<file path="config.mk">
export PLATFORM = ihp-sg13g2
export DESIGN_NAME = hilo_mult_ctrl
export DESIGN_NICKNAME = d
export VERILOG_FILES = /design/src/rtl/mult_ctrl_pkg.sv /design/src/rtl/hilo_mult_ctrl.sv
export SDC_FILE = /design/constraint.sdc
export NUM_CORES = 1
export LEC_CHECK = 0
export BUFFER_PORTS_ARGS = -buffer_cell sg13g2_buf_2
export CAP_MARGIN = 40
export CORE_MARGIN = 17
export CORE_UTILIZATION = 25
export CTS_CLUSTER_SIZE = 4
export DETAILED_ROUTE_END_ITERATION = 16
export PLACE_DENSITY = 0.55
export SLEW_MARGIN = 30
export SYNTH_ARGS = -nofsm -noshare
export SYNTH_HDL_FRONTEND = slang
export SYNTH_SLANG_ARGS = --single-unit
</file>
<file path="constraint.sdc">
create_clock -name clock -period 10.3 [get_ports clock]
set_input_delay 1.545 -clock clock [delete_from_list [all_inputs] [get_ports clock]]
set_output_delay 1.545 -clock clock [all_outputs]
set_load 0.1 [all_outputs]
</file>
<file path="src/rtl/mult_ctrl_pkg.sv">
// Shared types for the HI/LO multiply sequencer: request op-codes, sequencer
// states and the state encoding reported by the iterative multiplier core.
package mult_ctrl_pkg;

    typedef enum logic [2:0] {
        OP_NOP  = 3'd0,
        OP_MULT = 3'd1,
        OP_MTHI = 3'd2,
        OP_MTLO = 3'd3,
        OP_MFHI = 3'd4,
        OP_MFLO = 3'd5
    } op_e;

    typedef enum logic [2:0] {
        ST_IDLE,
        ST_CLEAR,
        ST_LAUNCH,
        ST_WAIT,
        ST_CAPTURE
    } state_e;

    localparam logic [1:0] MUL_START = 2'd0;
    localparam logic [1:0] MUL_TEST  = 2'd1;
    localparam logic [1:0] MUL_DONE  = 2'd2;

endpackage

</file>
<file path="src/rtl/hilo_mult_ctrl.sv">
// Sequencer between the CPU control unit and the iterative signed multiplier
// core. Owns the architectural HI/LO registers, launches the core for MULT,
// captures its product, and stalls the requester while a multiply is in flight.
// The enclosing level ORs mul_clear with reset to form the core's reset.
module hilo_mult_ctrl
    import mult_ctrl_pkg::*;
#(
    parameter int WIDTH   = 32,
    parameter int TIMEOUT = 40
) (
    input  logic             clock,
    input  logic             reset,
    input  logic             op_valid,
    input  logic [2:0]       op_code,
    input  logic [WIDTH-1:0] rs_val,
    input  logic [WIDTH-1:0] rt_val,
    output logic             op_ready,
    output logic             stall,
    output logic [WIDTH-1:0] rd_data,
    output logic             rd_valid,
    output logic [WIDTH-1:0] hi,
    output logic [WIDTH-1:0] lo,
    output logic             error,
    output logic             mul_clear,
    output logic             mul_enable,
    output logic [WIDTH-1:0] mul_a,
    output logic [WIDTH-1:0] mul_b,
    input  logic [1:0]       mul_state,
    input  logic [WIDTH-1:0] mul_hi,
    input  logic [WIDTH-1:0] mul_lo
);

    // Sized so the timer can reach TIMEOUT; the abort at TIMEOUT means it never wraps.
    localparam int TW = $clog2(TIMEOUT + 1);

    state_e           state_q, state_d;
    logic [WIDTH-1:0] hi_q, hi_d;
    logic [WIDTH-1:0] lo_q, lo_d;
    logic [WIDTH-1:0] rd_data_q, rd_data_d;
    logic [WIDTH-1:0] mul_a_q, mul_a_d;
    logic [WIDTH-1:0] mul_b_q, mul_b_d;
    logic [TW-1:0]    timer_q, timer_d;
    logic             rd_valid_q, rd_valid_d;
    logic             error_q, error_d;
    logic             mul_clear_q, mul_clear_d;
    logic             mul_enable_q, mul_enable_d;

    // Next-state and next-output logic for the IDLE/CLEAR/LAUNCH/WAIT/CAPTURE sequence.
    always_comb begin
        // NOTE: every variable gets a default before the case so no path leaves one unassigned (no latch).
        state_d      = state_q;
        hi_d         = hi_q;
        lo_d         = lo_q;
        rd_data_d    = rd_data_q;
        mul_a_d      = mul_a_q;
        mul_b_d      = mul_b_q;
        timer_d      = timer_q;
        error_d      = error_q;
        rd_valid_d   = 1'b0;
        mul_clear_d  = 1'b0;
        mul_enable_d = 1'b0;

        case (state_q)
            ST_IDLE: begin
                if (op_valid) begin
                    case (op_e'(op_code))
                        OP_MULT: begin
                            mul_a_d     = rs_val;
                            mul_b_d     = rt_val;
                            error_d     = 1'b0;
                            mul_clear_d = 1'b1;
                            state_d     = ST_CLEAR;
                        end
                        OP_MTHI: hi_d = rs_val;
                        OP_MTLO: lo_d = rs_val;
                        OP_MFHI: begin
                            rd_data_d  = hi_q;
                            rd_valid_d = 1'b1;
                        end
                        OP_MFLO: begin
                            rd_data_d  = lo_q;
                            rd_valid_d = 1'b1;
                        end
                        default: ;  // NOP and the unused codes 6/7 do nothing
                    endcase
                end
            end
            ST_CLEAR: begin
                mul_enable_d = 1'b1;
                state_d      = ST_LAUNCH;
            end
            ST_LAUNCH: begin
                timer_d      = '0;
                mul_enable_d = 1'b1;
                state_d      = ST_WAIT;
            end
            ST_WAIT: begin
                // The timeout wins over a simultaneous DONE so a late core can never extend the wait.
                if (timer_q == TW'(TIMEOUT)) begin
                    error_d = 1'b1;
                    state_d = ST_IDLE;
                end else begin
                    timer_d = timer_q + TW'(1);
                    if (mul_state == MUL_DONE) begin
                        state_d = ST_CAPTURE;
                    end else begin
                        mul_enable_d = 1'b1;
                    end
                end
            end
            ST_CAPTURE: begin
                hi_d    = mul_hi;
                lo_d    = mul_lo;
                state_d = ST_IDLE;
            end
            default: state_d = ST_IDLE;
        endcase
    end

    // State and registered outputs; reset discards any in-flight multiply.
    always_ff @(posedge clock or posedge reset) begin
        if (reset) begin
            state_q      <= ST_IDLE;
            hi_q         <= '0;
            lo_q         <= '0;
            rd_data_q    <= '0;
            mul_a_q      <= '0;
            mul_b_q      <= '0;
            timer_q      <= '0;
            rd_valid_q   <= 1'b0;
            error_q      <= 1'b0;
            mul_clear_q  <= 1'b0;
            mul_enable_q <= 1'b0;
        end else begin
            // NOTE: non-blocking assignments so every flop samples the pre-edge values.
            state_q      <= state_d;
            hi_q         <= hi_d;
            lo_q         <= lo_d;
            rd_data_q    <= rd_data_d;
            mul_a_q      <= mul_a_d;
            mul_b_q      <= mul_b_d;
            timer_q      <= timer_d;
            rd_valid_q   <= rd_valid_d;
            error_q      <= error_d;
            mul_clear_q  <= mul_clear_d;
            mul_enable_q <= mul_enable_d;
        end
    end

    assign op_ready   = (state_q == ST_IDLE);
    assign stall      = op_valid & ~op_ready;
    assign rd_data    = rd_data_q;
    assign rd_valid   = rd_valid_q;
    assign hi         = hi_q;
    assign lo         = lo_q;
    assign error      = error_q;
    assign mul_clear  = mul_clear_q;
    assign mul_enable = mul_enable_q;
    assign mul_a      = mul_a_q;
    assign mul_b      = mul_b_q;

endmodule
</file>
* Yosys cells after proc, flatten, opt, wreduce, memory -nomap -nowiden
Cells that the tools add are included. Widths: inputs -> output; s select.
Word-level totals: output and inout bits 166, bits of input ports 136, flip-flop bits (word level) 173
Operators by class: multiplexer cells 27, equality and inequality tests 18, bitwise operators 2, reduce and logical (&&, ||, !) cells 14, add/sub/neg operators 1
Operators with widths (count):
- $pmux 32 s2 | 3
- $mux 32 | 4
- $reduce_and 3->1 | 5
- $eq 3x2->1 const B | 4
- $mux 3 | 4
- $pmux 3 s4 | 1
- $pmux 6 s2 | 1
- $mux 1 | 11
- $eq 3x3->1 const B | 3
- $reduce_bool 2->1 | 4
- $add 6x1->6 const B | 1
- $eq 3x1->1 const B | 2
- $eq 6x6->1 const B | 1
- $mux 6 | 1
- $ne 2x1->1 const B | 3
- $ne 2x2->1 const B | 3
- $pmux 1 s2 | 2
- $reduce_and 4->1 | 1
- $reduce_or 2->1 | 2
- $logic_not 3->1 | 1
- $ne 3x3->1 const B | 1
- $eq 2x2->1 const B | 1
- $reduce_and 2->1 | 1
- $and 1x1->1 | 1
- $not 1->1 | 1

* Longest topological paths before layout
Gate-level depths: netlist of run 1.
depth after elaboration 5, mapped depth 8, depth with buffers taken out 4

* Least setup slack after synthesis of run 1
Ideal clock, no wire load.
path type input port to output port, from in op_valid, to out stall, setup slack 6.574 ns, arrival 2.181 ns, path buffers 0, stages on the path 1, path through nor2b_1
On the way: word-level cells in the longest chain between the ends 1
Ends and longest elaborated chain:
- start: declaration | RTL line hilo_mult_ctrl.sv:13 | input logic op_valid,
- $and 1x1->1 | RTL line hilo_mult_ctrl.sv:151 | assign stall = op_valid & ~op_ready;
- end: declaration | RTL line hilo_mult_ctrl.sv:18 | output logic stall,
Every way passes these cells.

* Worst setup path after layout of run 1
Ends and elaborated chain as after synthesis.

==> flow_metrics.py, run 1 <==
metrics = {
    "cts": {
        "hold_buffers": 0,
        "cts_post_setup_buffers_inserted": 0,
        "cts_buffers": 49,
        "cts_resized": 0,
        "cts_buffer_depth": 3,
        "h-tree-depth": 5,
        "clk_latency_ns": 0.38,
        "cts_tree": "built",
        "path_clk_slew_ns": 0.03,
        "root_buffer": "buf_8",
        "cts.sinks": 173,
    },
    "routing": {
        "dr.first_iter.drc_count": 180,
        "vias": 5670,
        "antenna_left": 0,
        "detail_route.drc_violations": 0,
        "wl_per_cell_microns": 38.1,
        "drtPass1Iterations": 4,
        "viasPerCell": 5.88,
        "wirelength_mm": 36.7,
    },
    "sta": {
        "hold_viol_final": 0,
        "fin_crit_ns": 3.47,
        "min_period_over_period": 0.337,
        "fmax_mhz": 288,
        "tightest_slew_ns": 0.700,
        "finClkSkew_ns": 0.00829,
        "rsz0062_at_grt": "false",
        "relSlewSlack": 0.721,
        "fanout_violations": 1,
        "holdWs_ns": 0.300,
        "finalSetupViolCount": 0,
        "tns_ns": 0,
        "setup_ws_ns": 6.83,
        "slew_viol_final": 0,
    },
    "hold_path": {
        "min_from": "rd_data[26]$_DFFE_PP0P_",
        "holdPathEnd": "rd_data[26]$_DFFE_PP0P_",
        "hold_depth": 2,
        "hold_path.class": "flop to flop",
    },
    "yosys": {
        "yosys_warnings": 1,
        "synthDistinctLibCells": 26,
        "syn_area_sq_um": 14200,
        "postSynthAreaPerCell_sq_um": 24.9,
        "syn_inst": 570,
        "seq_area_frac_synth": 0.597,
        "ys_ff_latch": 173,
        "synth_nets": 706,
    },
    "floorplan": {
        "initial_core_util": 0.255,
        "dieArea_sq_um": 74200,
        "io_pins": 302,
        "die_w_microns": 272,
        "coreArea_sq_um": 55700,
        "taps": 0,
        "die_h_microns": 272,
        "rows": 62,
    },
    "setup_path": {
        "reg2reg_from": "state_q[0]$_DFFE_PP0P_",
        "critPathMaxFanout": 3,
        "critPathCaptureType": "primary output",
        "critPathKind": "input port to primary output",
        "reg2reg_slack_ns": 8.15,
        "start_kind": "input port",
        "worstPathRequired_ns": 8.76,
        "cp_data_arrival_time_ns": 1.93,
        "r2r_end": "lo[8]$_DFFE_PP0P_",
        "reg2reg_depth": 7,
    },
    "status": {
        "status": "finished with violations",
        "violations": "fanout limit",
    },
    "global_route": {
        "antenna_found_initial": 0,
        "grt_max_degree": 17,
        "grt_pass1_vias": 6485,
        "grt_use_total": 0.0641,
        "grt_pass1_wl_mm": 52.7,
        "overflow": 0,
    },
    "layout": {
        "layout-drive-gt1-share": 0.367,
        "antennaDiodeCount": 0,
        "fin_area_sq_um": 18300,
        "final_util": 0.328,
        "syn_to_final_growth_pct": 28.6,
        "fin_nets": 1090,
    },
    "placed_design": {
        "io_buffers": 301,
        "place_area_sq_um": 16700,
        "dp_hpwl_mm": 29.1,
        "globalplace.congestion": 0.577,
        "pre_cts_ws_ns": 6.61,
    },
    "pwr": {
        "power_density_nw_per_um2": 206,
        "vdd_ir_drop_max_mv": 2.09,
        "cellLeakagePower_nw": 2460,
    },
    "run": {
        "cap_violations": 0,
    },
}
area by class of cell:
type,count,area [sq um]
fill,3621,37400
multi-input combinational,345,4890
clock buffer,49,1500
timing repair buffer,374,3260
clock inverter,13,70.8
sequential,173,8480
inverter,11,61.7
metrics by stage:
| stage | std cells | total power [W] |
|---|---|---|
| floorplan | 570 | 0.00275 |
| detailed placement | 903 | 0.00309 |
| CTS | 965 | 0.00380 |
| finish | 965 | 0.00377 |
| global route | 965 | 0.00391 |
| global placement | 903 | 0.00309 |
worst max path at each step:
stage	start	end	slack (ns)
after detailed placement	op_code[1]	lo[7]$_DFFE_PP0P_	6.61
after global routing	op_valid	stall	6.83
after floorplan	reset	error$_DFFE_PP0P_	5.61
after CTS	op_valid	stall	6.83
after global placement	op_code[1]	lo[10]$_DFFE_PP0P_	6.66
final	op_valid	stall	6.83
cell usage in the layout (no fill, tap or decap):
cell / count
a21o_1: 1
a21oi_1: 39
a22oi_1: 32
and2_1: 1
and3_1: 1
buf_1: 73
buf_16: 16
buf_2: 301
buf_8: 33
dfrbpq_1: 173
inv_1: 23
inv_2: 1
mux2_1: 192
nand2_1: 7
nand2b_1: 3
nand3_1: 4
nand4_1: 4
nor2_1: 36
nor2b_1: 7
nor2b_2: 1
nor3_1: 4
nor3_2: 2
o21ai_1: 9
or2_1: 1
or4_1: 1
cells in the mapped netlist:
cell type	number	area [sq um]
buf_8	14	330
a21oi_1	39	354
nor2b_1	7	63.5
and2_1	1	9.07
buf_1	7	50.8
nand2b_1	3	27.2
nand4_1	4	43.5
nor3_1	4	36.3
inv_2	1	7.26
mux2_1	192	3480
inv_1	10	54.4
buf_16	5	227
nor2b_2	1	12.7
buf_4	5	72.6
a21o_1	1	12.7
o21ai_1	9	81.6
nor3_2	2	32.7
buf_2	10	90.7
or4_1	1	14.5
nand2_1	7	50.8
nand3_1	4	36.3
and3_1	1	12.7
dfrbpq_1	173	8480
nor2_1	36	261
or2_1	1	9.07
a22oi_1	32	347
registers in the layout (all words and copies together), names as in the netlist:
name and count:
mul_clear 1, lo 32, timer_q 6, mul_a 32
state_q 3, rd_data 32, mul_b 32, error 1
mul_enable 1, rd_valid 1, hi 32
critical path, cell delays in order:
cell and delay [ns]:
buf_2 0.06, nor2b_1 0.09, buf_2 0.22
per-layer routing:
metal	GRT usage	wire length, microns	up-vias
Metal1	-	-	2962
Metal2	0.147	18800	2670
Metal3	0.112	17600	38
Metal4	0.0000577	331	0
Metal5	0	0	-
where the power goes:
| group | switching [W] | internal [W] |
|---|---|---|
| sequential | 0.000142 | 0.00133 |
| clock | 0.000231 | 0.000465 |
| combinational | 0.00123 | 0.000372 |
| total | 0.00160 | 0.00217 |
logic make-up after synthesis:
| group | synth area share |
|---|---|
| multiplexers | 0.245 |
| flip-flops | 0.597 |
| AO/OA/AOI/OAI | 0.0560 |
| AND/OR/NAND/NOR | 0.0429 |
| buffers and inverters | 0.0587 |
Power figures use the tool's default switching activity.
==> run 2: changes to the inputs <==
Clock period 10.3 ns to 3.62 ns, I/O delays scaled along.
==> flow_metrics.py, run 2 (synthesized netlist as in run 1, its figures left out) <==
metrics = {
    "status": {
        "status": "finished with violations",
        "violations": "fanout limit",
    },
    "cts": {
        "path_clk_slew_ns": 0.03,
        "cts_resized": 0,
        "cts_buffer_depth": 3,
        "root_buffer": "buf_8",
        "h-tree-depth": 5,
        "cts_post_setup_buffers_inserted": 0,
        "cts_tree": "built",
        "clk_latency_ns": 0.37,
        "cts.sinks": 173,
        "cts_buffers": 49,
        "hold_buffers": 0,
    },
    "sta": {
        "tns_ns": 0,
        "rsz0062_at_grt": "false",
        "fmax_mhz": 496,
        "tightest_slew_ns": 1.12,
        "min_period_over_period": 0.557,
        "hold_viol_final": 0,
        "fin_crit_ns": 2.02,
        "finalSetupViolCount": 0,
        "relSlewSlack": 0.555,
        "finClkSkew_ns": 0.00620,
        "setup_ws_ns": 1.60,
        "slew_viol_final": 0,
        "fanout_violations": 1,
    },
    "global_route": {
        "grt_use_total": 0.0642,
        "overflow": 0,
        "grt_pass1_vias": 6380,
        "antenna_found_initial": 0,
        "grt_pass1_wl_mm": 52.7,
        "grt_max_degree": 17,
    },
    "floorplan": {
        "dieArea_sq_um": 74200,
        "io_pins": 302,
        "die_h_microns": 272,
        "coreArea_sq_um": 55700,
        "die_w_microns": 272,
        "taps": 0,
        "initial_core_util": 0.255,
        "rows": 62,
    },
    "hold_path": {
        "hold_depth": 2,
        "hold_path.class": "flop to flop",
        "holdPathEnd": "rd_data[19]$_DFFE_PP0P_",
        "min_from": "rd_data[19]$_DFFE_PP0P_",
    },
    "pwr": {
        "finalPower_w": 0.0107,
        "p_clk_frac": 0.185,
        "power_density_nw_per_um2": 586,
        "vdd_ir_drop_max_mv": 5.60,
        "p_comb_frac": 0.424,
        "switching_power_w": 0.00455,
        "switching_share": 0.424,
        "cellLeakagePower_nw": 2460,
        "power.internal_w": 0.00617,
        "sequentialPowerShare": 0.391,
    },
    "setup_path": {
        "critPathMaxFanout": 8,
        "reg2reg_slack_ns": 1.64,
        "start_kind": "input port",
        "r2r_end": "hi[26]$_DFFE_PP0P_",
        "critPathCaptureType": "flop",
        "critPathKind": "input port to flop",
        "reg2reg_depth": 5,
        "cp_data_arrival_time_ns": 2.26,
        "worstPathRequired_ns": 3.87,
        "reg2reg_from": "state_q[0]$_DFFE_PP0P_",
    },
    "layout": {
        "fin_nets": 1093,
        "layout_common_cells": "306 x buf_2, 192 x mux2_1, 173 x dfrbpq_1",
        "layout-drive-gt1-share": 0.374,
        "n_fill_cell": 3627,
        "antennaDiodeCount": 0,
        "syn_to_final_growth_pct": 29.0,
        "mostFrequentLayoutCell": "buf_2",
    },
    "placed_design": {
        "pre_cts_ws_ns": 1.08,
        "io_buffers": 301,
        "globalplace.congestion": 0.572,
        "dp_hpwl_mm": 29.5,
    },
    "routing": {
        "wl_per_cell_microns": 38.5,
        "vias": 5636,
        "viasPerCell": 5.82,
        "dr.first_iter.drc_count": 202,
        "drtPass1Iterations": 4,
        "antenna_left": 0,
        "detail_route.drc_violations": 0,
        "wirelength_mm": 37.3,
    },
    "run": {
        "cap_violations": 0,
    },
}
[run 2: changes by cell type in the layout (fill, tap and decap cells not counted)]
cell / delta
buf_2: +5
buf_1: -4
buf_4: +2
inv_1: -1
inv_2: +1
[run 2: layer usage]
metal | global-route usage | vias up | wire length [microns]
Metal1 | - | 2965 | -
Metal2 | 0.150 | 2649 | 19400
Metal3 | 0.110 | 22 | 17600
Metal4 | 0 | 0 | 332
Metal5 | 0 | - | 0
[run 2: final cells by class]
class	instances	area, sq um	share of cell area
Sequential cell	173	8480	0.463
Inverter	11	63.5	0.00347
Clock inverter	13	70.8	0.00386
Timing Repair Buffer	377	3310	0.181
Multi-Input combinational cell	345	4890	0.267
Clock buffer	49	1500	0.0822
[run 2: worst max-delay path by stage]
stage | start | endpoint | slack [ns] | cells after the start
after floorplan | reset | error$_DFFE_PP0P_ | 1.37 | 1
after global placement | op_code[1] | hi[18]$_DFFE_PP0P_ | 1.11 | 6
after detailed placement | op_code[1] | hi[17]$_DFFE_PP0P_ | 1.08 | 6
after CTS | state_q[0]$_DFFE_PP0P_ | hi[16]$_DFFE_PP0P_ | 1.47 | 5
after global routing | state_q[0]$_DFFE_PP0P_ | hi[16]$_DFFE_PP0P_ | 1.36 | 5
final | op_code[1] | hi[26]$_DFFE_PP0P_ | 1.60 | 6
[run 2: power groups by stage]
stage / combinational [W] / sequential, W / clock (W)
after floorplan: 0.000841 / 0.00696 / 0
after global placement: 0.00457 / 0.00422 / 0
after detailed placement: 0.00458 / 0.00422 / 0
after CTS: 0.00459 / 0.00421 / 0.00202
after global routing: 0.00472 / 0.00429 / 0.00211
final: 0.00454 / 0.00420 / 0.00198
[run 2: through the flow]
stage                     instance area [sq um]  hold WS [ns]  cells   util
after floorplan                           14200         0.284    570      -
after global placement                    16700         0.293    906  0.301
after detailed placement                  16700         0.295    906  0.301
after CTS                                 18300         0.307    968  0.329
after global routing                      18300         0.315    968  0.329
final                                     18300         0.301    968  0.329
[run 2: worst max-delay path, cell delays in order]
cell and delay (ns):
buf_2 0.07, nor2b_1 0.12, nand4_1 0.91, buf_2 0.35
mux2_1 0.16, mux2_1 0.11
==> run 3: changes to the inputs <==
Settings changed: PLACE_DENSITY 0.55 to 0.57.
Clock period 3.62 ns to 1.85 ns, I/O delays scaled along.
==> flow_metrics.py, run 3 (synthesized netlist as in run 1, its figures left out) <==
metrics = {
    "status": {
        "status": "finished with violations",
        "violations": "fanout limit",
    },
    "floorplan": {
        "die_h_microns": 272,
        "dieArea_sq_um": 74200,
        "taps": 0,
        "rows": 62,
        "io_pins": 302,
        "coreArea_sq_um": 55700,
        "die_w_microns": 272,
        "initial_core_util": 0.255,
    },
    "setup_path": {
        "cp_data_arrival_time_ns": 1.63,
        "critPathCaptureType": "flop",
        "start_kind": "flop",
        "critPathKind": "flop to flop",
        "crit_path_max_incr_delay_ns": 0.27,
        "path_cells": "nor3_2 -> nand3_1 -> buf_2 -> buf_1 -> mux2_1",
        "critPathMaxFanout": 8,
        "cpMaxStageDelayCell": "buf_1",
        "worstPathRequired_ns": 2.11,
    },
    "cts": {
        "cts_buffer_depth": 3,
        "cts_tree": "built",
        "path_clk_slew_ns": 0.03,
        "cts_buffers": 49,
        "hold_buffers": 0,
        "cts_post_setup_buffers_inserted": 0,
        "cts.sinks": 173,
        "root_buffer": "buf_8",
        "cts_resized": 0,
        "h-tree-depth": 5,
        "clk_latency_ns": 0.37,
    },
    "routing": {
        "viasPerCell": 5.87,
        "vias": 5753,
        "wl_per_cell_microns": 38.4,
        "wirelength_mm": 37.6,
        "drtPass1Iterations": 4,
        "antenna_left": 0,
        "detail_route.drc_violations": 0,
        "dr.first_iter.drc_count": 272,
    },
    "run": {
        "cap_violations": 0,
    },
    "sta": {
        "slew_viol_final": 0,
        "rsz0062_at_grt": "false",
        "relSlewSlack": 0.859,
        "finalSetupViolCount": 0,
        "min_period_over_period": 0.742,
        "hold_viol_final": 0,
        "tightest_slew_ns": 0.354,
        "finClkSkew_ns": 0.00735,
        "fmax_mhz": 729,
        "fanout_violations": 1,
        "tns_ns": 0,
        "fin_crit_ns": 1.37,
        "setup_ws_ns": 0.478,
    },
    "global_route": {
        "overflow": 0,
        "grt_use_total": 0.0649,
        "antenna_found_initial": 0,
        "grt_max_degree": 17,
        "grt_pass1_wl_mm": 53.1,
        "grt_pass1_vias": 6457,
    },
    "layout": {
        "layout_common_cells": "315 x buf_2, 192 x mux2_1, 173 x dfrbpq_1",
        "antennaDiodeCount": 0,
        "layout-drive-gt1-share": 0.385,
        "mostFrequentLayoutCell": "buf_2",
        "syn_to_final_growth_pct": 30.3,
        "n_fill_cell": 3608,
        "final_util": 0.332,
        "fin_nets": 1105,
    },
    "pwr": {
        "finalPower_w": 0.0210,
        "vdd_ir_drop_max_mv": 11.7,
        "power_density_nw_per_um2": 1140,
        "cellLeakagePower_nw": 2450,
    },
    "hold_path": {
        "hold_path.class": "input port to flop",
    },
    "placed_design": {
        "globalplace.congestion": 0.578,
        "dp_hpwl_mm": 29.9,
        "io_buffers": 301,
        "pre_cts_ws_ns": 0.289,
    },
}
run 3: cell types whose count changed in the layout (fill, tap and decap cells not counted), sizes merged:
cell,delta
buf,+12
run 3: path summary, 6_finish.rpt:
| check | from | to | slack, ns | depth (start not counted) |
|---|---|---|---|---|
| worst min register to register | rd_data[1]$_DFFE_PP0P_ | rd_data[1]$_DFFE_PP0P_ | 0.30 | 2 |
| worst max register to register | state_q[0]$_DFFE_PP0P_ | mul_a[18]$_DFFE_PP0P_ | 0.48 | 5 |
| min in group asynchronous | reset | mul_b[15]$_DFFE_PP0P_ | 0.18 | 2 |
| max in group asynchronous | reset | mul_a[31]$_DFFE_PP0P_ | 1.09 | 4 |
| worst min-delay path | mul_state[1] | state_q[2]$_DFFE_PP0P_ | 0.09 | 3 |
| worst max-delay path | state_q[0]$_DFFE_PP0P_ | mul_a[18]$_DFFE_PP0P_ | 0.48 | 5 |
run 3: worst max-delay path: cells and delay by family, from the launching register on:
family	cells	cell delay [ns]
and+or+nand+nor	2	0.35
DFF	1	0.25
muxes	1	0.19
buffers and inverters	2	0.45
run 3: where the power goes:
| group | internal [W] | switching (W) |
|---|---|---|
| sequential | 0.00742 | 0.000784 |
| clock | 0.00259 | 0.00129 |
| combinational | 0.00209 | 0.00687 |
| total | 0.0121 | 0.00894 |
run 3: routing by layer:
metal / share of wire / vias up / wire [microns] / global-route usage
Metal2: 0.52 / 2726 / 19500 / 0.149
Metal5: 0 / - / 0 / 0
Metal1: - / 2998 / - / -
Metal3: 0.48 / 29 / 18000 / 0.114
Metal4: 0.0041 / 0 / 153 / 0
run 3: stage by stage:
| step | hold slack, ns | std cells | area (sq um) |
|---|---|---|---|
| global placement | 0.294 | 918 | 16900 |
| finish | 0.0923 | 980 | 18500 |
| detailed placement | 0.295 | 918 | 16900 |
| global route | 0.0477 | 980 | 18500 |
| floorplan | 0.284 | 570 | 14200 |
| CTS | 0.0571 | 980 | 18500 |
run 3: final cells by class:
type | count | area [sq um] | area share
Clock buffer | 49 | 1500 | 0.0813
Clock inverter | 13 | 70.8 | 0.00383
Inverter | 11 | 67.1 | 0.00363
Multi-Input combinational cell | 345 | 4890 | 0.264
Sequential cell | 173 | 8480 | 0.458
Timing Repair Buffer | 389 | 3490 | 0.189
